`src/rtl/ssd_scan_controller_if.sv`:
```
`default_nettype none
// ============================================================================
// Module   : ssd_scan_controller_if
// Brief    : Digit-source, decoder and display-pin signals of the scan controller.
// Revision : 1.0 - initial release
// ============================================================================
interface ssd_scan_controller_if #(
  parameter int NUM_DIGITS = 6
);
  logic [4*NUM_DIGITS-1:0] digits_in;
  logic                    load;
  logic                    load_ack;
  logic [NUM_DIGITS-1:0]   blink_mask;
  logic                    blink_tick;
  logic [3:0]              bcd;
  logic [6:0]              ssd_in;
  logic [6:0]              seg;
  logic [NUM_DIGITS-1:0]   an;
  logic                    frame_done;

  // master: digit source + decoder side; slave: the scan controller itself
  modport master (
    output digits_in, load, blink_mask, blink_tick, ssd_in,
    input  load_ack, bcd, seg, an, frame_done
  );

  modport slave (
    input  digits_in, load, blink_mask, blink_tick, ssd_in,
    output load_ack, bcd, seg, an, frame_done
  );
endinterface
`default_nettype wire

```
`src/rtl/ssd_scan_controller.sv`:
```
`default_nettype none
// ============================================================================
// Module   : ssd_scan_controller
// Brief    : Time-multiplexed seven-segment scan with tear-free digit loads.
//            Optional macro SSD_LEADING_ZERO_BLANK_EN enables leading-zero blanking.
// Revision : 1.0 - initial release
// ============================================================================
module ssd_scan_controller #(
  parameter int NUM_DIGITS   = 6,
  parameter int REFRESH_DIV  = 50000,
  parameter int GUARD_CYCLES = 2
) (
  input  wire logic            clk,
  input  wire logic            rst,
  ssd_scan_controller_if.slave scan_if
);

  localparam int c_IDX_W = (NUM_DIGITS > 1) ? $clog2(NUM_DIGITS) : 1;
  localparam int c_CNT_W = (REFRESH_DIV > 2) ? $clog2(REFRESH_DIV) : 1;
  localparam int c_DW    = 4 * NUM_DIGITS;

  localparam logic [c_IDX_W-1:0]    c_IDX_LAST   = c_IDX_W'(NUM_DIGITS - 1);
  localparam logic [c_CNT_W-1:0]    c_CNT_LAST   = c_CNT_W'(REFRESH_DIV - 1);
  localparam logic [c_CNT_W-1:0]    c_GUARD_LAST = c_CNT_W'(GUARD_CYCLES - 1);
  localparam logic [c_CNT_W-1:0]    c_CNT_ONE    = c_CNT_W'(1);
  localparam logic [c_IDX_W-1:0]    c_IDX_ONE    = c_IDX_W'(1);
  localparam logic [NUM_DIGITS-1:0] c_AN_ONE     = NUM_DIGITS'(1);
  localparam logic [6:0]            c_SEG_OFF    = 7'h7F;

  typedef enum logic [0:0] {
    ST_GUARD = 1'b0,
    ST_DRIVE = 1'b1
  } state_t;

  state_t                state_q, state_d;
  logic [c_DW-1:0]       staging_q, staging_d;
  logic [c_DW-1:0]       display_q, display_d;
  logic                  pending_q, pending_d;
  logic [c_IDX_W-1:0]    idx_q, idx_d;
  logic [c_CNT_W-1:0]    cnt_q, cnt_d;
  logic                  phase_q, phase_d;
  logic [6:0]            seg_q, seg_d;
  logic [NUM_DIGITS-1:0] an_q, an_d;
  logic                  load_ack_q, load_ack_d;
  logic                  frame_done_q, frame_done_d;

  logic [3:0]            w_digits [NUM_DIGITS];
  logic [NUM_DIGITS-1:0] w_lz_blank;
  logic [3:0]            w_cur_digit;
  logic                  w_blank;
  logic                  w_guard_end;
  logic                  w_slot_end;
  logic                  w_frame_end;

  for (genvar i = 0; i < NUM_DIGITS; i++) begin : g_digit
    assign w_digits[i] = display_q[4*i +: 4];
  end

`ifdef SSD_LEADING_ZERO_BLANK_EN
  // A digit is a leading zero when it and every more-significant nibble are 0
  for (genvar i = 0; i < NUM_DIGITS; i++) begin : g_lzb
    if (i == 0) begin : g_units
      assign w_lz_blank[i] = 1'b0;
    end else begin : g_upper
      assign w_lz_blank[i] = ~|display_q[c_DW-1:4*i];
    end
  end
`else
  assign w_lz_blank = '0;
`endif

  assign w_cur_digit = w_digits[idx_q];
  assign w_blank     = (w_cur_digit > 4'd9)
                     | (scan_if.blink_mask[idx_q] & phase_q)
                     | w_lz_blank[idx_q];

  assign w_guard_end = (state_q == ST_GUARD) && (cnt_q == c_GUARD_LAST);
  assign w_slot_end  = (state_q == ST_DRIVE) && (cnt_q == c_CNT_LAST);
  assign w_frame_end = w_slot_end && (idx_q == c_IDX_LAST);

  always_ff @(posedge clk) begin
    if (rst) begin
      state_q      <= ST_GUARD;
      staging_q    <= '0;
      display_q    <= '0;
      pending_q    <= 1'b0;
      idx_q        <= '0;
      cnt_q        <= '0;
      phase_q      <= 1'b0;
      seg_q        <= c_SEG_OFF;
      an_q         <= '1;
      load_ack_q   <= 1'b0;
      frame_done_q <= 1'b0;
    end else begin
      state_q      <= state_d;
      staging_q    <= staging_d;
      display_q    <= display_d;
      pending_q    <= pending_d;
      idx_q        <= idx_d;
      cnt_q        <= cnt_d;
      phase_q      <= phase_d;
      seg_q        <= seg_d;
      an_q         <= an_d;
      load_ack_q   <= load_ack_d;
      frame_done_q <= frame_done_d;
    end
  end

  always_comb begin
    state_d      = state_q;
    staging_d    = staging_q;
    display_d    = display_q;
    pending_d    = pending_q;
    idx_d        = idx_q;
    cnt_d        = cnt_q + c_CNT_ONE;
    phase_d      = phase_q ^ scan_if.blink_tick;
    seg_d        = seg_q;
    an_d         = an_q;
    load_ack_d   = 1'b0;
    frame_done_d = 1'b0;

    case (state_q)
      ST_GUARD: begin
        if (w_guard_end) begin
          state_d = ST_DRIVE;
          an_d    = ~(c_AN_ONE << idx_q);
          seg_d   = w_blank ? c_SEG_OFF : scan_if.ssd_in;
        end
      end
      ST_DRIVE: begin
        if (w_slot_end) begin
          state_d = ST_GUARD;
          cnt_d   = '0;
          an_d    = '1;
          seg_d   = c_SEG_OFF;
          idx_d   = (idx_q == c_IDX_LAST) ? '0 : idx_q + c_IDX_ONE;
        end
      end
      default: begin
        state_d = ST_GUARD;
        cnt_d   = '0;
        an_d    = '1;
        seg_d   = c_SEG_OFF;
      end
    endcase

    // Digits only change at the frame boundary; a load on that very edge bypasses staging
    if (w_frame_end) begin
      frame_done_d = 1'b1;
      if (scan_if.load) begin
        display_d  = scan_if.digits_in;
        staging_d  = scan_if.digits_in;
        pending_d  = 1'b0;
        load_ack_d = 1'b1;
      end else if (pending_q) begin
        display_d  = staging_q;
        pending_d  = 1'b0;
        load_ack_d = 1'b1;
      end
    end else if (scan_if.load) begin
      staging_d = scan_if.digits_in;
      pending_d = 1'b1;
    end
  end

  assign scan_if.bcd        = w_cur_digit;
  assign scan_if.seg        = seg_q;
  assign scan_if.an         = an_q;
  assign scan_if.load_ack   = load_ack_q;
  assign scan_if.frame_done = frame_done_q;

endmodule
`default_nettype wire

```
`src/flat_wrapper.sv`:
```
// flat-port wrapper written by rule: the top's interface ports become plain ports
module ssd_scan_controller_flat 
#(
  parameter int NUM_DIGITS   = 6,
  parameter int REFRESH_DIV  = 50000,
  parameter int GUARD_CYCLES = 2
)
  (clk, rst, scan_if_digits_in, scan_if_load, scan_if_blink_mask, scan_if_blink_tick, scan_if_ssd_in, scan_if_load_ack, scan_if_bcd, scan_if_seg, scan_if_an, scan_if_frame_done);
  ssd_scan_controller_if #(.NUM_DIGITS(NUM_DIGITS)) scan_if_i ();
  input  wire logic clk;
  input  wire logic rst;
  input wire logic [$bits(scan_if_i.digits_in)-1:0] scan_if_digits_in;
  input wire logic [$bits(scan_if_i.load)-1:0] scan_if_load;
  input wire logic [$bits(scan_if_i.blink_mask)-1:0] scan_if_blink_mask;
  input wire logic [$bits(scan_if_i.blink_tick)-1:0] scan_if_blink_tick;
  input wire logic [$bits(scan_if_i.ssd_in)-1:0] scan_if_ssd_in;
  output wire logic [$bits(scan_if_i.load_ack)-1:0] scan_if_load_ack;
  output wire logic [$bits(scan_if_i.bcd)-1:0] scan_if_bcd;
  output wire logic [$bits(scan_if_i.seg)-1:0] scan_if_seg;
  output wire logic [$bits(scan_if_i.an)-1:0] scan_if_an;
  output wire logic [$bits(scan_if_i.frame_done)-1:0] scan_if_frame_done;
  assign scan_if_i.digits_in = scan_if_digits_in;
  assign scan_if_i.load = scan_if_load;
  assign scan_if_i.blink_mask = scan_if_blink_mask;
  assign scan_if_i.blink_tick = scan_if_blink_tick;
  assign scan_if_i.ssd_in = scan_if_ssd_in;
  assign scan_if_load_ack = scan_if_i.load_ack;
  assign scan_if_bcd = scan_if_i.bcd;
  assign scan_if_seg = scan_if_i.seg;
  assign scan_if_an = scan_if_i.an;
  assign scan_if_frame_done = scan_if_i.frame_done;
  ssd_scan_controller #(.NUM_DIGITS(NUM_DIGITS), .REFRESH_DIV(REFRESH_DIV), .GUARD_CYCLES(GUARD_CYCLES)) u_core (.clk(clk), .rst(rst), .scan_if(scan_if_i));
endmodule
```
`config.mk`:
```
export PLATFORM = asap7
export DESIGN_NAME = ssd_scan_controller_flat
export DESIGN_NICKNAME = d
export VERILOG_FILES = /design/src/rtl/ssd_scan_controller_if.sv /design/src/rtl/ssd_scan_controller.sv /design/src/flat_wrapper.sv
export SDC_FILE = /design/constraint.sdc
export NUM_CORES = 1
export LEC_CHECK = 0
export ABC_AREA = 1
export BUFFER_PORTS_ARGS = -buffer_cell BUFx2_ASAP7_75t_R
export CORE_MARGIN = 2
export CORE_UTILIZATION = 35
export CORNER = BC
export DETAILED_ROUTE_END_ITERATION = 16
export GPL_ROUTABILITY_DRIVEN = 0
export SYNTH_ARGS = -nofsm -noshare
export SYNTH_HDL_FRONTEND = slang
export SYNTH_SLANG_ARGS = --single-unit
```
`constraint.sdc`:
```
# times in ps, capacitances in fF
create_clock -name clk -period 180 [get_ports clk]
set_input_delay 45 -clock clk [delete_from_list [all_inputs] [get_ports clk]]
set_output_delay 45 -clock clk [all_outputs]
set_load 10 [all_outputs]
```
==> results of run 1 <==
Yosys cell counts, drive strengths merged (8+ instances only):
| library cell | number | area share [%] |
|---|---|---|
| AND4 | 8 | 1.2 |
| INV | 101 | 6.6 |
| NOR2 | 71 | 9.2 |
| OR2 | 8 | 1.0 |
| DFFHQN | 85 | 35 |
| OA21 | 32 | 4.7 |
| AOI21 | 50 | 8.3 |
| AO21 | 10 | 1.2 |
| OAI21 | 48 | 8.0 |
| BUF | 31 | 4.7 |
| NAND2 | 41 | 5.4 |
| AND3 | 18 | 2.2 |
| NAND3 | 29 | 7.2 |
cells by family (layout without fill, tap and decap cells):
group / after synthesis / in the layout / synth area share (%)
flip-flops: 85 / 85 / 35.4
AO/OA/AOI/OAI: 147 / 147 / 23.6
buffers and inverters: 132 / 281 / 11.3
AND/OR/NAND/NOR: 193 / 193 / 29.3
XOR/XNOR: 2 / 2 / 0.458
power groups by stage:
stage / Combinational (mW) / Clock [mW] / Sequential, mW
finish: 0.317 / 0.492 / 0.749
floorplan: 0.228 / 0 / 0.777
global placement: 0.302 / 0 / 0.778
global route: 0.331 / 0.520 / 0.750
CTS: 0.309 / 0.500 / 0.749
detailed placement: 0.304 / 0 / 0.778
layout by cell type (no fill, tap or decap), types with 3 or more instances in the layout:
master,n
AND2x2,6
AND3x1,16
AND4x1,6
AO21x1,9
AOI21x1,50
BUFx2,55
BUFx3,79
BUFx4,9
BUFx6f,26
DFFHQNx1,82
DFFHQNx2,3
INVx1,89
INVx2,5
INVx3,7
NAND2x1,35
NAND2x2,6
NAND3x1,5
NAND3x2,24
NOR2x1,63
NOR2x2,8
NOR3x2,7
OA21x2,32
OAI21x1,48
OR2x2,8
OR4x1,4
routing by layer:
metal	track usage (%)	vias to the layer above	wire length, microns
M7	0	-	0
M6	0	0	0
M5	1.21	0	29
M4	2.20	27	111
M3	9.93	156	643
M2	12.9	2615	615
M1	-	2040	-
worst max-delay path: stages (launching register included):
cell and delay, ps:
DFFHQNx2 55, BUFx3 20, NAND2x2 8, INVx2 6
AO22x2 19, OR2x2 16, AO21x2 17, BUFx6f 16
final timing paths:
path,cells past startpoint,end,slack (ps)
worst max-delay path,7,scan_if_bcd[0],-73
worst min-delay path,2,u_core.phase_q$_SDFF_PP0_,11
worst max register to register,10,u_core.scan_if.seg[6]$_SDFFE_PP1P_,-36
worst min register to register,3,u_core.display_q[16]$_SDFFE_PP0P_,45
layout make-up:
| cell class | count | area, sq um | share of cell area [%] |
|---|---|---|---|
| multi-input combinational | 342 | 41.7 | 45.3 |
| sequential | 85 | 24.8 | 26.9 |
| timing repair buffer | 163 | 15.7 | 17.1 |
| inverter | 101 | 4.77 | 5.17 |
| tap | 102 | 2.97 | 3.23 |
| clock buffer | 11 | 1.39 | 1.50 |
| clock inverter | 5 | 0.685 | 0.743 |
| timing repair inverter | 1 | 0.0583 | 0.0633 |
stage by stage:
stage,utilization (%),cell area [sq um],hold slack [ps],std cells,setup slack (ps)
after detailed placement,44.6,86.2,36.1,779,-31.7
final,47.7,92.2,10.9,810,-72.9
after CTS,47.0,90.8,9.03,807,-74.3
after global routing,47.7,92.2,8.36,810,-80.2
after global placement,44.6,86.2,34.8,779,-28.9
after floorplan,-,73.2,34.1,559,-27.5
sequential cells by signal, summed over array words and instances (netlist names):
signal	cells
u_core.state_q	1
u_core.scan_if.frame_done	1
u_core.scan_if.load_ack	1
u_core.scan_if.seg	7
u_core.staging_q	24
u_core.idx_q	3
u_core.cnt_q	16
u_core.display_q	24
u_core.phase_q	1
u_core.pending_q	1
u_core.scan_if.an	6
repair_timing:
item | CTS | global route
gates resized for setup | 32 | 11
setup buffers | 9 | 3
pin swaps | 19 | 9
cloned | 3 | 0
endpoints found under the setup margin | 51 | 55
==> results.cfg, run 1 <==
[clocking]
cts_buffers = 9
htreeDepth = 3
cts_sinks = 85
clk_path_buf_depth = 2
cts-root-buf = BUFx4
hold_buffers = 0
path_clk_slew_ps = 21
clock_latency_ps = 49
cts_tree = built

[routing]
drt_wl_total_microns = 1400
drt_iter0_drc = 50
firstDrtPassIters = 2
antenna_left = 0
wl_per_cell_microns = 1.73
via_per_inst = 5.97
drc = 0
vias = 4838

[grt]
gr-total-overflow = 0
grt_pass1_vias = 4745
grt_max_degree = 28
grt_first_pass_wirelength_microns = 2300
grtUsageTotal_pct = 5.36

[setup_path]
r2r-start = u_core.idx_q[0]$_SDFFE_PP0P_
critPathCaptureType = output pin
crit_required_ps = 135
crit_start = u_core.idx_q[0]$_SDFFE_PP0P_
arrival_ps = 208
path_max_fanout = 5
worstSetupStartpointType = register
critical_path_class = register to output pin

[hold_path]
min_from = scan_if_blink_tick
hp-class = input pin to register

[outcome]
failed_checks = setup timing
outcome = finished, violations left

[timing]
worst_slack_ps = -72.9
relSlewSlack_pct = 78.2
finalClockSkew_ps = 3.80
setup_viol = 48
fin_setup_tns_ps = -855
fin_crit_ps = 253
worst_pin_slew_ps = 69.8
finalHoldViolations = 0
fmax_ghz = 3.95
finalCritPeriodShare_pct = 141
grt_setup_unrepaired = true
slew_violations = 0

[floorplan]
pin_count = 60
die_w_microns = 18.1
core_area_sq_um = 193
die_h_microns = 18.1
start_util_pct = 36.2
dieArea_sq_um = 329
rows = 51

[layout]
nets = 744
area_growth_pct = 31.7
drive_gt1_share_pct = 41.8
n_fill_cell = 954
diodes = 0

[logic_synthesis]
ys_types = 34
synth_nets = 600
ys.warnings.count = 1
synth-main-ff-cell = DFFHQNx1
synth_seq_area_share_pct = 35.4
synth-seq-cells = 85
syn_area_per_cell_sq_um = 0.125
synthCells = 559
syn_area_sq_um = 70.0
synth_async_sr_flop_share_pct = 0

[placement]
port_buffers = 59
dp_hpwl_microns = 1130

[pwr]
vdd_ir_drop_max_mv = 7.41
power_density_nw_per_um2 = 16900
p_comb_share_pct = 20.4
p_sw_uw = 479
internal-power_mw = 1.08
swShare_pct = 30.8
finalPower_mw = 1.56
p_leak_nw = 64.9
pwr-share-clk_pct = 31.6
pwr-share-seq_pct = 48.1

[job]
maxCapViolCount = 0
Note: power is estimated with default switching activity, not from simulation.
==> run 2, diff against run 1 <==
==> constraint.sdc (replaced) <==
# times in ps, capacitances in fF
create_clock -name clk -period 180 [get_ports clk]
set_input_delay 36 -clock clk [delete_from_list [all_inputs] [get_ports clk]]
set_output_delay 36 -clock clk [all_outputs]
set_load 10 [all_outputs]
==> run 2 against run 1 <==
The run still ends with setup timing unresolved. Final cell count down 1.6%. Flip-flop and latch count unchanged. Via count down 0.33%. First-iteration DRC count unchanged. Clock power up 9.8%. Sequential power about the same. Utilization down 1.1 points. Global-route usage about the same. Routed wire length down 0.57%. Hold slack worse by 8.0 ps. Clock skew down 0.51 ps. Power up 2.0%. Critical path type unchanged. Largest power group unchanged.
==> results.cfg, run 2 (synthesis results as in run 1) <==
[clocking]
cts-root-buf = BUFx4
cts_sinks = 85
path_clk_slew_ps = 19
clk_path_buf_depth = 2
clock_latency_ps = 49
cts_tree = built
htreeDepth = 3
cts_buffers = 9

[layout]
drive_gt1_share_pct = 40.0
reg_top3 = u_core.display_q: 24 flops, u_core.staging_q: 24 flops, u_core.cnt_q: 16 flops
mostFrequentLayoutCell = INVx1
n_fill_cell = 971
nets = 732
area_growth_pct = 28.7
utilization_pct = 46.6
fin_area_sq_um = 90.1
diodes = 0
mostFrequentLayoutCells = INVx1 (89), DFFHQNx1 (82), NOR2x1 (63)

[setup_path]
crit_required_ps = 144
cp_slowest_cell = DFFHQNx2
path_max_fanout = 5
path_buf_inv = 2
cp_slowest_stage_delay_ps = 55
critPathCaptureType = output pin
critical_path_class = register to output pin
worstSetupStartpointType = register
crit_family = flip-flops
crit_path_cell_trace = NAND2x1, INVx1, AO22x1, OR2x2, AO21x2, BUFx6f
arrival_ps = 207

[timing]
slew_violations = 0
fin_crit_ps = 243
grt_setup_unrepaired = true
fmax_ghz = 4.12
worst_pin_slew_ps = 80.1
setup_viol = 44
finalHoldViolations = 0
worst_slack_ps = -62.5
relSlewSlack_pct = 75.0
finalCritPeriodShare_pct = 135
finalClockSkew_ps = 3.29
fin_setup_tns_ps = -728

[pwr]
vdd_ir_drop_max_mv = 4.45
p_leak_nw = 63.0
power_density_nw_per_um2 = 17600

[grt]
gr-total-overflow = 0
grt_pass1_vias = 4694
grt_max_degree = 25
grtUsageTotal_pct = 5.38
grt_first_pass_wirelength_microns = 2290

[routing]
antenna_left = 0
drt_wl_total_microns = 1390
drc = 0
drt_iter0_drc = 50
firstDrtPassIters = 2
wl_per_cell_microns = 1.75
via_per_inst = 6.05
vias = 4822

[hold_path]
hp-class = input pin to register

[job]
maxCapViolCount = 0

[floorplan]
start_util_pct = 36.2
rows = 51
dieArea_sq_um = 329
core_area_sq_um = 193
die_h_microns = 18.1
pin_count = 60
die_w_microns = 18.1

[outcome]
failed_checks = setup timing
outcome = finished, violations left

[placement]
place_area_sq_um = 84.8
port_buffers = 59
dp_hpwl_microns = 1110
## run 2: where the power goes
part	internal [mW]	total, mW	switching [mW]	leakage, nW
Clock	0.286	0.540	0.253	1.77
Combinational	0.112	0.299	0.187	47.6
Sequential	0.740	0.750	0.0106	13.6
Total	1.14	1.59	0.451	63.0
## run 2: path summary, 6_finish.rpt
path	cells past startpoint	slack, ps	startpoint	to
min reg2reg	1	36	u_core.scan_if.an[1]$_SDFFE_PP1P_	u_core.scan_if.an[1]$_SDFFE_PP1P_
max	6	-63	u_core.idx_q[0]$_SDFFE_PP0P_	scan_if_bcd[0]
min	2	3	rst	u_core.idx_q[1]$_SDFFE_PP0P_
max reg2reg	11	-39	u_core.idx_q[0]$_SDFFE_PP0P_	u_core.scan_if.seg[0]$_SDFFE_PP1P_
## run 2: routing by layer
layer,share of wire [%],wire length [microns],track usage [%],vias to the layer above
M1,-,-,-,2021
M2,44,618,12.6,2623
M3,46,638,10.1,143
M4,7.2,100,2.28,35
M5,2.4,34,1.37,0
M6,0,0,0,0
M7,0,0,0,-
## run 2: timing repair
| item | CTS | global route |
|---|---|---|
| pin swaps | 14 | 21 |
| gates cloned | 1 | 0 |
| hold endpoints to repair | 0 | 1 |
| resized for setup | 34 | 14 |
| hold buffers | 0 | 1 |
| endpoints found under the setup margin | 47 | 54 |
| setup buffers | 10 | 5 |
## run 2: final cells by class
class	count	area, sq um	area share (%)
clock buffers	14	1.97	2.18
clock inverters	1	0.102	0.113
inverters	101	4.74	5.26
multi-input cells	342	41.1	45.6
flip-flops and latches	85	24.8	27.6
well taps	102	2.97	3.30
repair buffers	151	14.4	16.0
repair inverters	1	0.0583	0.0647
## run 2: metrics by stage
step	power, mW	worst slack, ps	cells	hold slack, ps
floorplan	1.00	-18.5	559	34.1
CTS	1.60	-64.8	792	1.03
finish	1.59	-62.5	797	2.91
global route	1.63	-72.7	797	0.313
global placement	1.07	-18.4	766	35.1
detailed placement	1.07	-20.1	766	35.3
## run 2: worst reg2reg max path, stage by stage (launching register included)
cell	delay (ps)
DFFHQNx2	55
BUFx3	27
NOR2x1	15
OAI21x1	8
NAND2x1	10
AOI21x1	11
BUFx3	16
BUFx3	12
AOI21x1	11
BUFx6f	18
NOR3x1	13
OAI21x1	10
==> run 3, diff against run 2 <==
--- a/config.mk
+++ b/config.mk
@@ -8,10 +8,12 @@
 export ABC_AREA = 1
 export BUFFER_PORTS_ARGS = -buffer_cell BUFx2_ASAP7_75t_R
 export CORE_MARGIN = 2
-export CORE_UTILIZATION = 35
+export CORE_UTILIZATION = 54
 export CORNER = BC
+export CTS_CLUSTER_SIZE = 24
 export DETAILED_ROUTE_END_ITERATION = 16
 export GPL_ROUTABILITY_DRIVEN = 0
+export PLACE_DENSITY = 0.79
 export SYNTH_ARGS = -nofsm -noshare
 export SYNTH_HDL_FRONTEND = slang
 export SYNTH_SLANG_ARGS = --single-unit
==> run 3 against run 2 <==
The run still ends with setup timing unresolved. Cell area grew 0.19%. Clock skew increased by 0.73 ps. Clock-buffer cell count fell by 2. First-iteration DRC count rose by 44%. Sequential share of layout area shrank 0.069 points. Non-clock buffer count increased by 2. Global-route usage rose by 1.8 points. Power rose by 2.7%. Clock power increased by 6.9%. Sequential power is essentially flat. Routed wire length shrank 4.4%. Die area is 28% lower. Largest power group unchanged.
==> results.cfg, run 3 (synthesis results as in run 1) <==
[outcome]
outcome = finished, violations left
failed_checks = setup timing

[grt]
grt_max_degree = 25
grt_pass1_vias = 4730
gr-total-overflow = 0
grtUsageTotal_pct = 7.20
grt_first_pass_wirelength_microns = 2220

[placement]
pre_cts_ws_ps = -19.5
place_area_sq_um = 83.7
port_buffers = 59
place_inst = 743
dp_hpwl_microns = 1030

[floorplan]
start_util_pct = 56.0
dieArea_sq_um = 237
die_h_microns = 15.4
die_w_microns = 15.4
core_area_sq_um = 125
rows = 41
pin_count = 60

[layout]
reg_top3 = u_core.display_q: 24 flops, u_core.staging_q: 24 flops, u_core.cnt_q: 16 flops
n_fill_cell = 601
multiInputGateArea_sq_um = 41.4
drive_gt1_share_pct = 40.3
area_growth_pct = 29.0
utilization_pct = 72.3
diodes = 0
nets = 735
fin_area_sq_um = 90.3
mostFrequentLayoutCell = INVx1
finalNonFillerCells = 781
regArea_sq_um = 24.8
mostFrequentLayoutCells = INVx1 (89), DFFHQNx1 (83), BUFx3 (65)

[setup_path]
cp_slowest_cell = DFFHQNx2
crit_required_ps = 144
critical_path_class = register to output pin
arrival_ps = 210
worstSetupStartpointType = register
path_max_fanout = 5
critPathCaptureType = output pin
r2r_slack_ps = -36
crit_path_cell_trace = INVx3, NAND2x2, INVx1, AO22x1, OR2x2, AO21x2, BUFx6f
cp_slowest_stage_delay_ps = 53

[timing]
slew_violations = 0
finalHoldViolations = 0
finalCritPeriodShare_pct = 137
fin_setup_tns_ps = -826
finalClockSkew_ps = 4.01
fmax_ghz = 4.07
worst_slack_ps = -66.0
worst_pin_slew_ps = 80.7
setup_viol = 43
fin_crit_ps = 246
relSlewSlack_pct = 74.8
grt_setup_unrepaired = true

[routing]
firstDrtPassIters = 3
drt_iter0_drc = 72
wl_per_cell_microns = 1.70
vias = 4840
drt_wl_total_microns = 1330
antenna_left = 0
via_per_inst = 6.20
drc = 0

[pwr]
vdd_ir_drop_max_mv = 11.5
p_leak_nw = 63.9
power_density_nw_per_um2 = 18100

[clocking]
cts_buffers = 9
clk_path_buf_depth = 2
clock_latency_ps = 50
path_clk_slew_ps = 22
cts_sinks = 85
htreeDepth = 3
cts_tree = built
cts-root-buf = BUFx4

[job]
maxCapViolCount = 0

[hold_path]
hp-class = input pin to register
-- run 3: final timing paths --
kind	from	endpoint	depth (start not counted)
min	scan_if_digits_in[7]	u_core.staging_q[7]$_SDFFE_PP0P_	4
min reg2reg	u_core.scan_if.an[1]$_SDFFE_PP1P_	u_core.scan_if.an[1]$_SDFFE_PP1P_	1
max reg2reg	u_core.idx_q[0]$_SDFFE_PP0P_	u_core.scan_if.seg[1]$_SDFFE_PP1P_	11
max	u_core.idx_q[0]$_SDFFE_PP0P_	scan_if_bcd[0]	7
-- run 3: layout make-up --
type	instances	area share, %
Inverter	101	5.23
Multi-Input combinational cell	343	45.8
Clock buffer	12	2.12
Clock inverter	4	0.436
Tap cell	82	2.65
Sequential cell	85	27.5
Timing Repair Buffer	153	16.2
Timing Repair inverter	1	0.0807
-- run 3: worst max-delay path, delay by kind of cell (launching register included) --
family	cells	cell delay [ps]
simple gates	2	30
flops	1	53
buf+inv	3	39
compound gates	2	37
-- run 3: power by group --
group / switching (mW) / leakage, nW / internal (mW)
clock network: 0.279 / 2.00 / 0.297
registers: 0.0105 / 13.6 / 0.739
logic: 0.189 / 48.3 / 0.117
-- run 3: what timing repair did --
action	4_1_cts	5_1_grt
cloned	6	0
setup buffers	10	7
resized for setup	35	13
hold endpoints to repair	0	1
hold buffers	0	1
pin swaps	15	14
setup endpoints to repair	42	47
-- run 3: through the flow --
step	power [mW]	hold slack (ps)
floorplan	1.00	34.1
global placement	1.07	35.0
detailed placement	1.07	35.4
CTS	1.63	0.347
global route	1.67	6.69
finish	1.63	9.22
-- run 3: metal layers --
metal	vias up	GRT usage (%)	routed length [microns]
M1	2026	-	-
M2	2614	16.3	556
M3	168	13.8	632
M4	32	2.72	98
M5	0	2.34	44
M6	0	0	0
M7	-	0	0
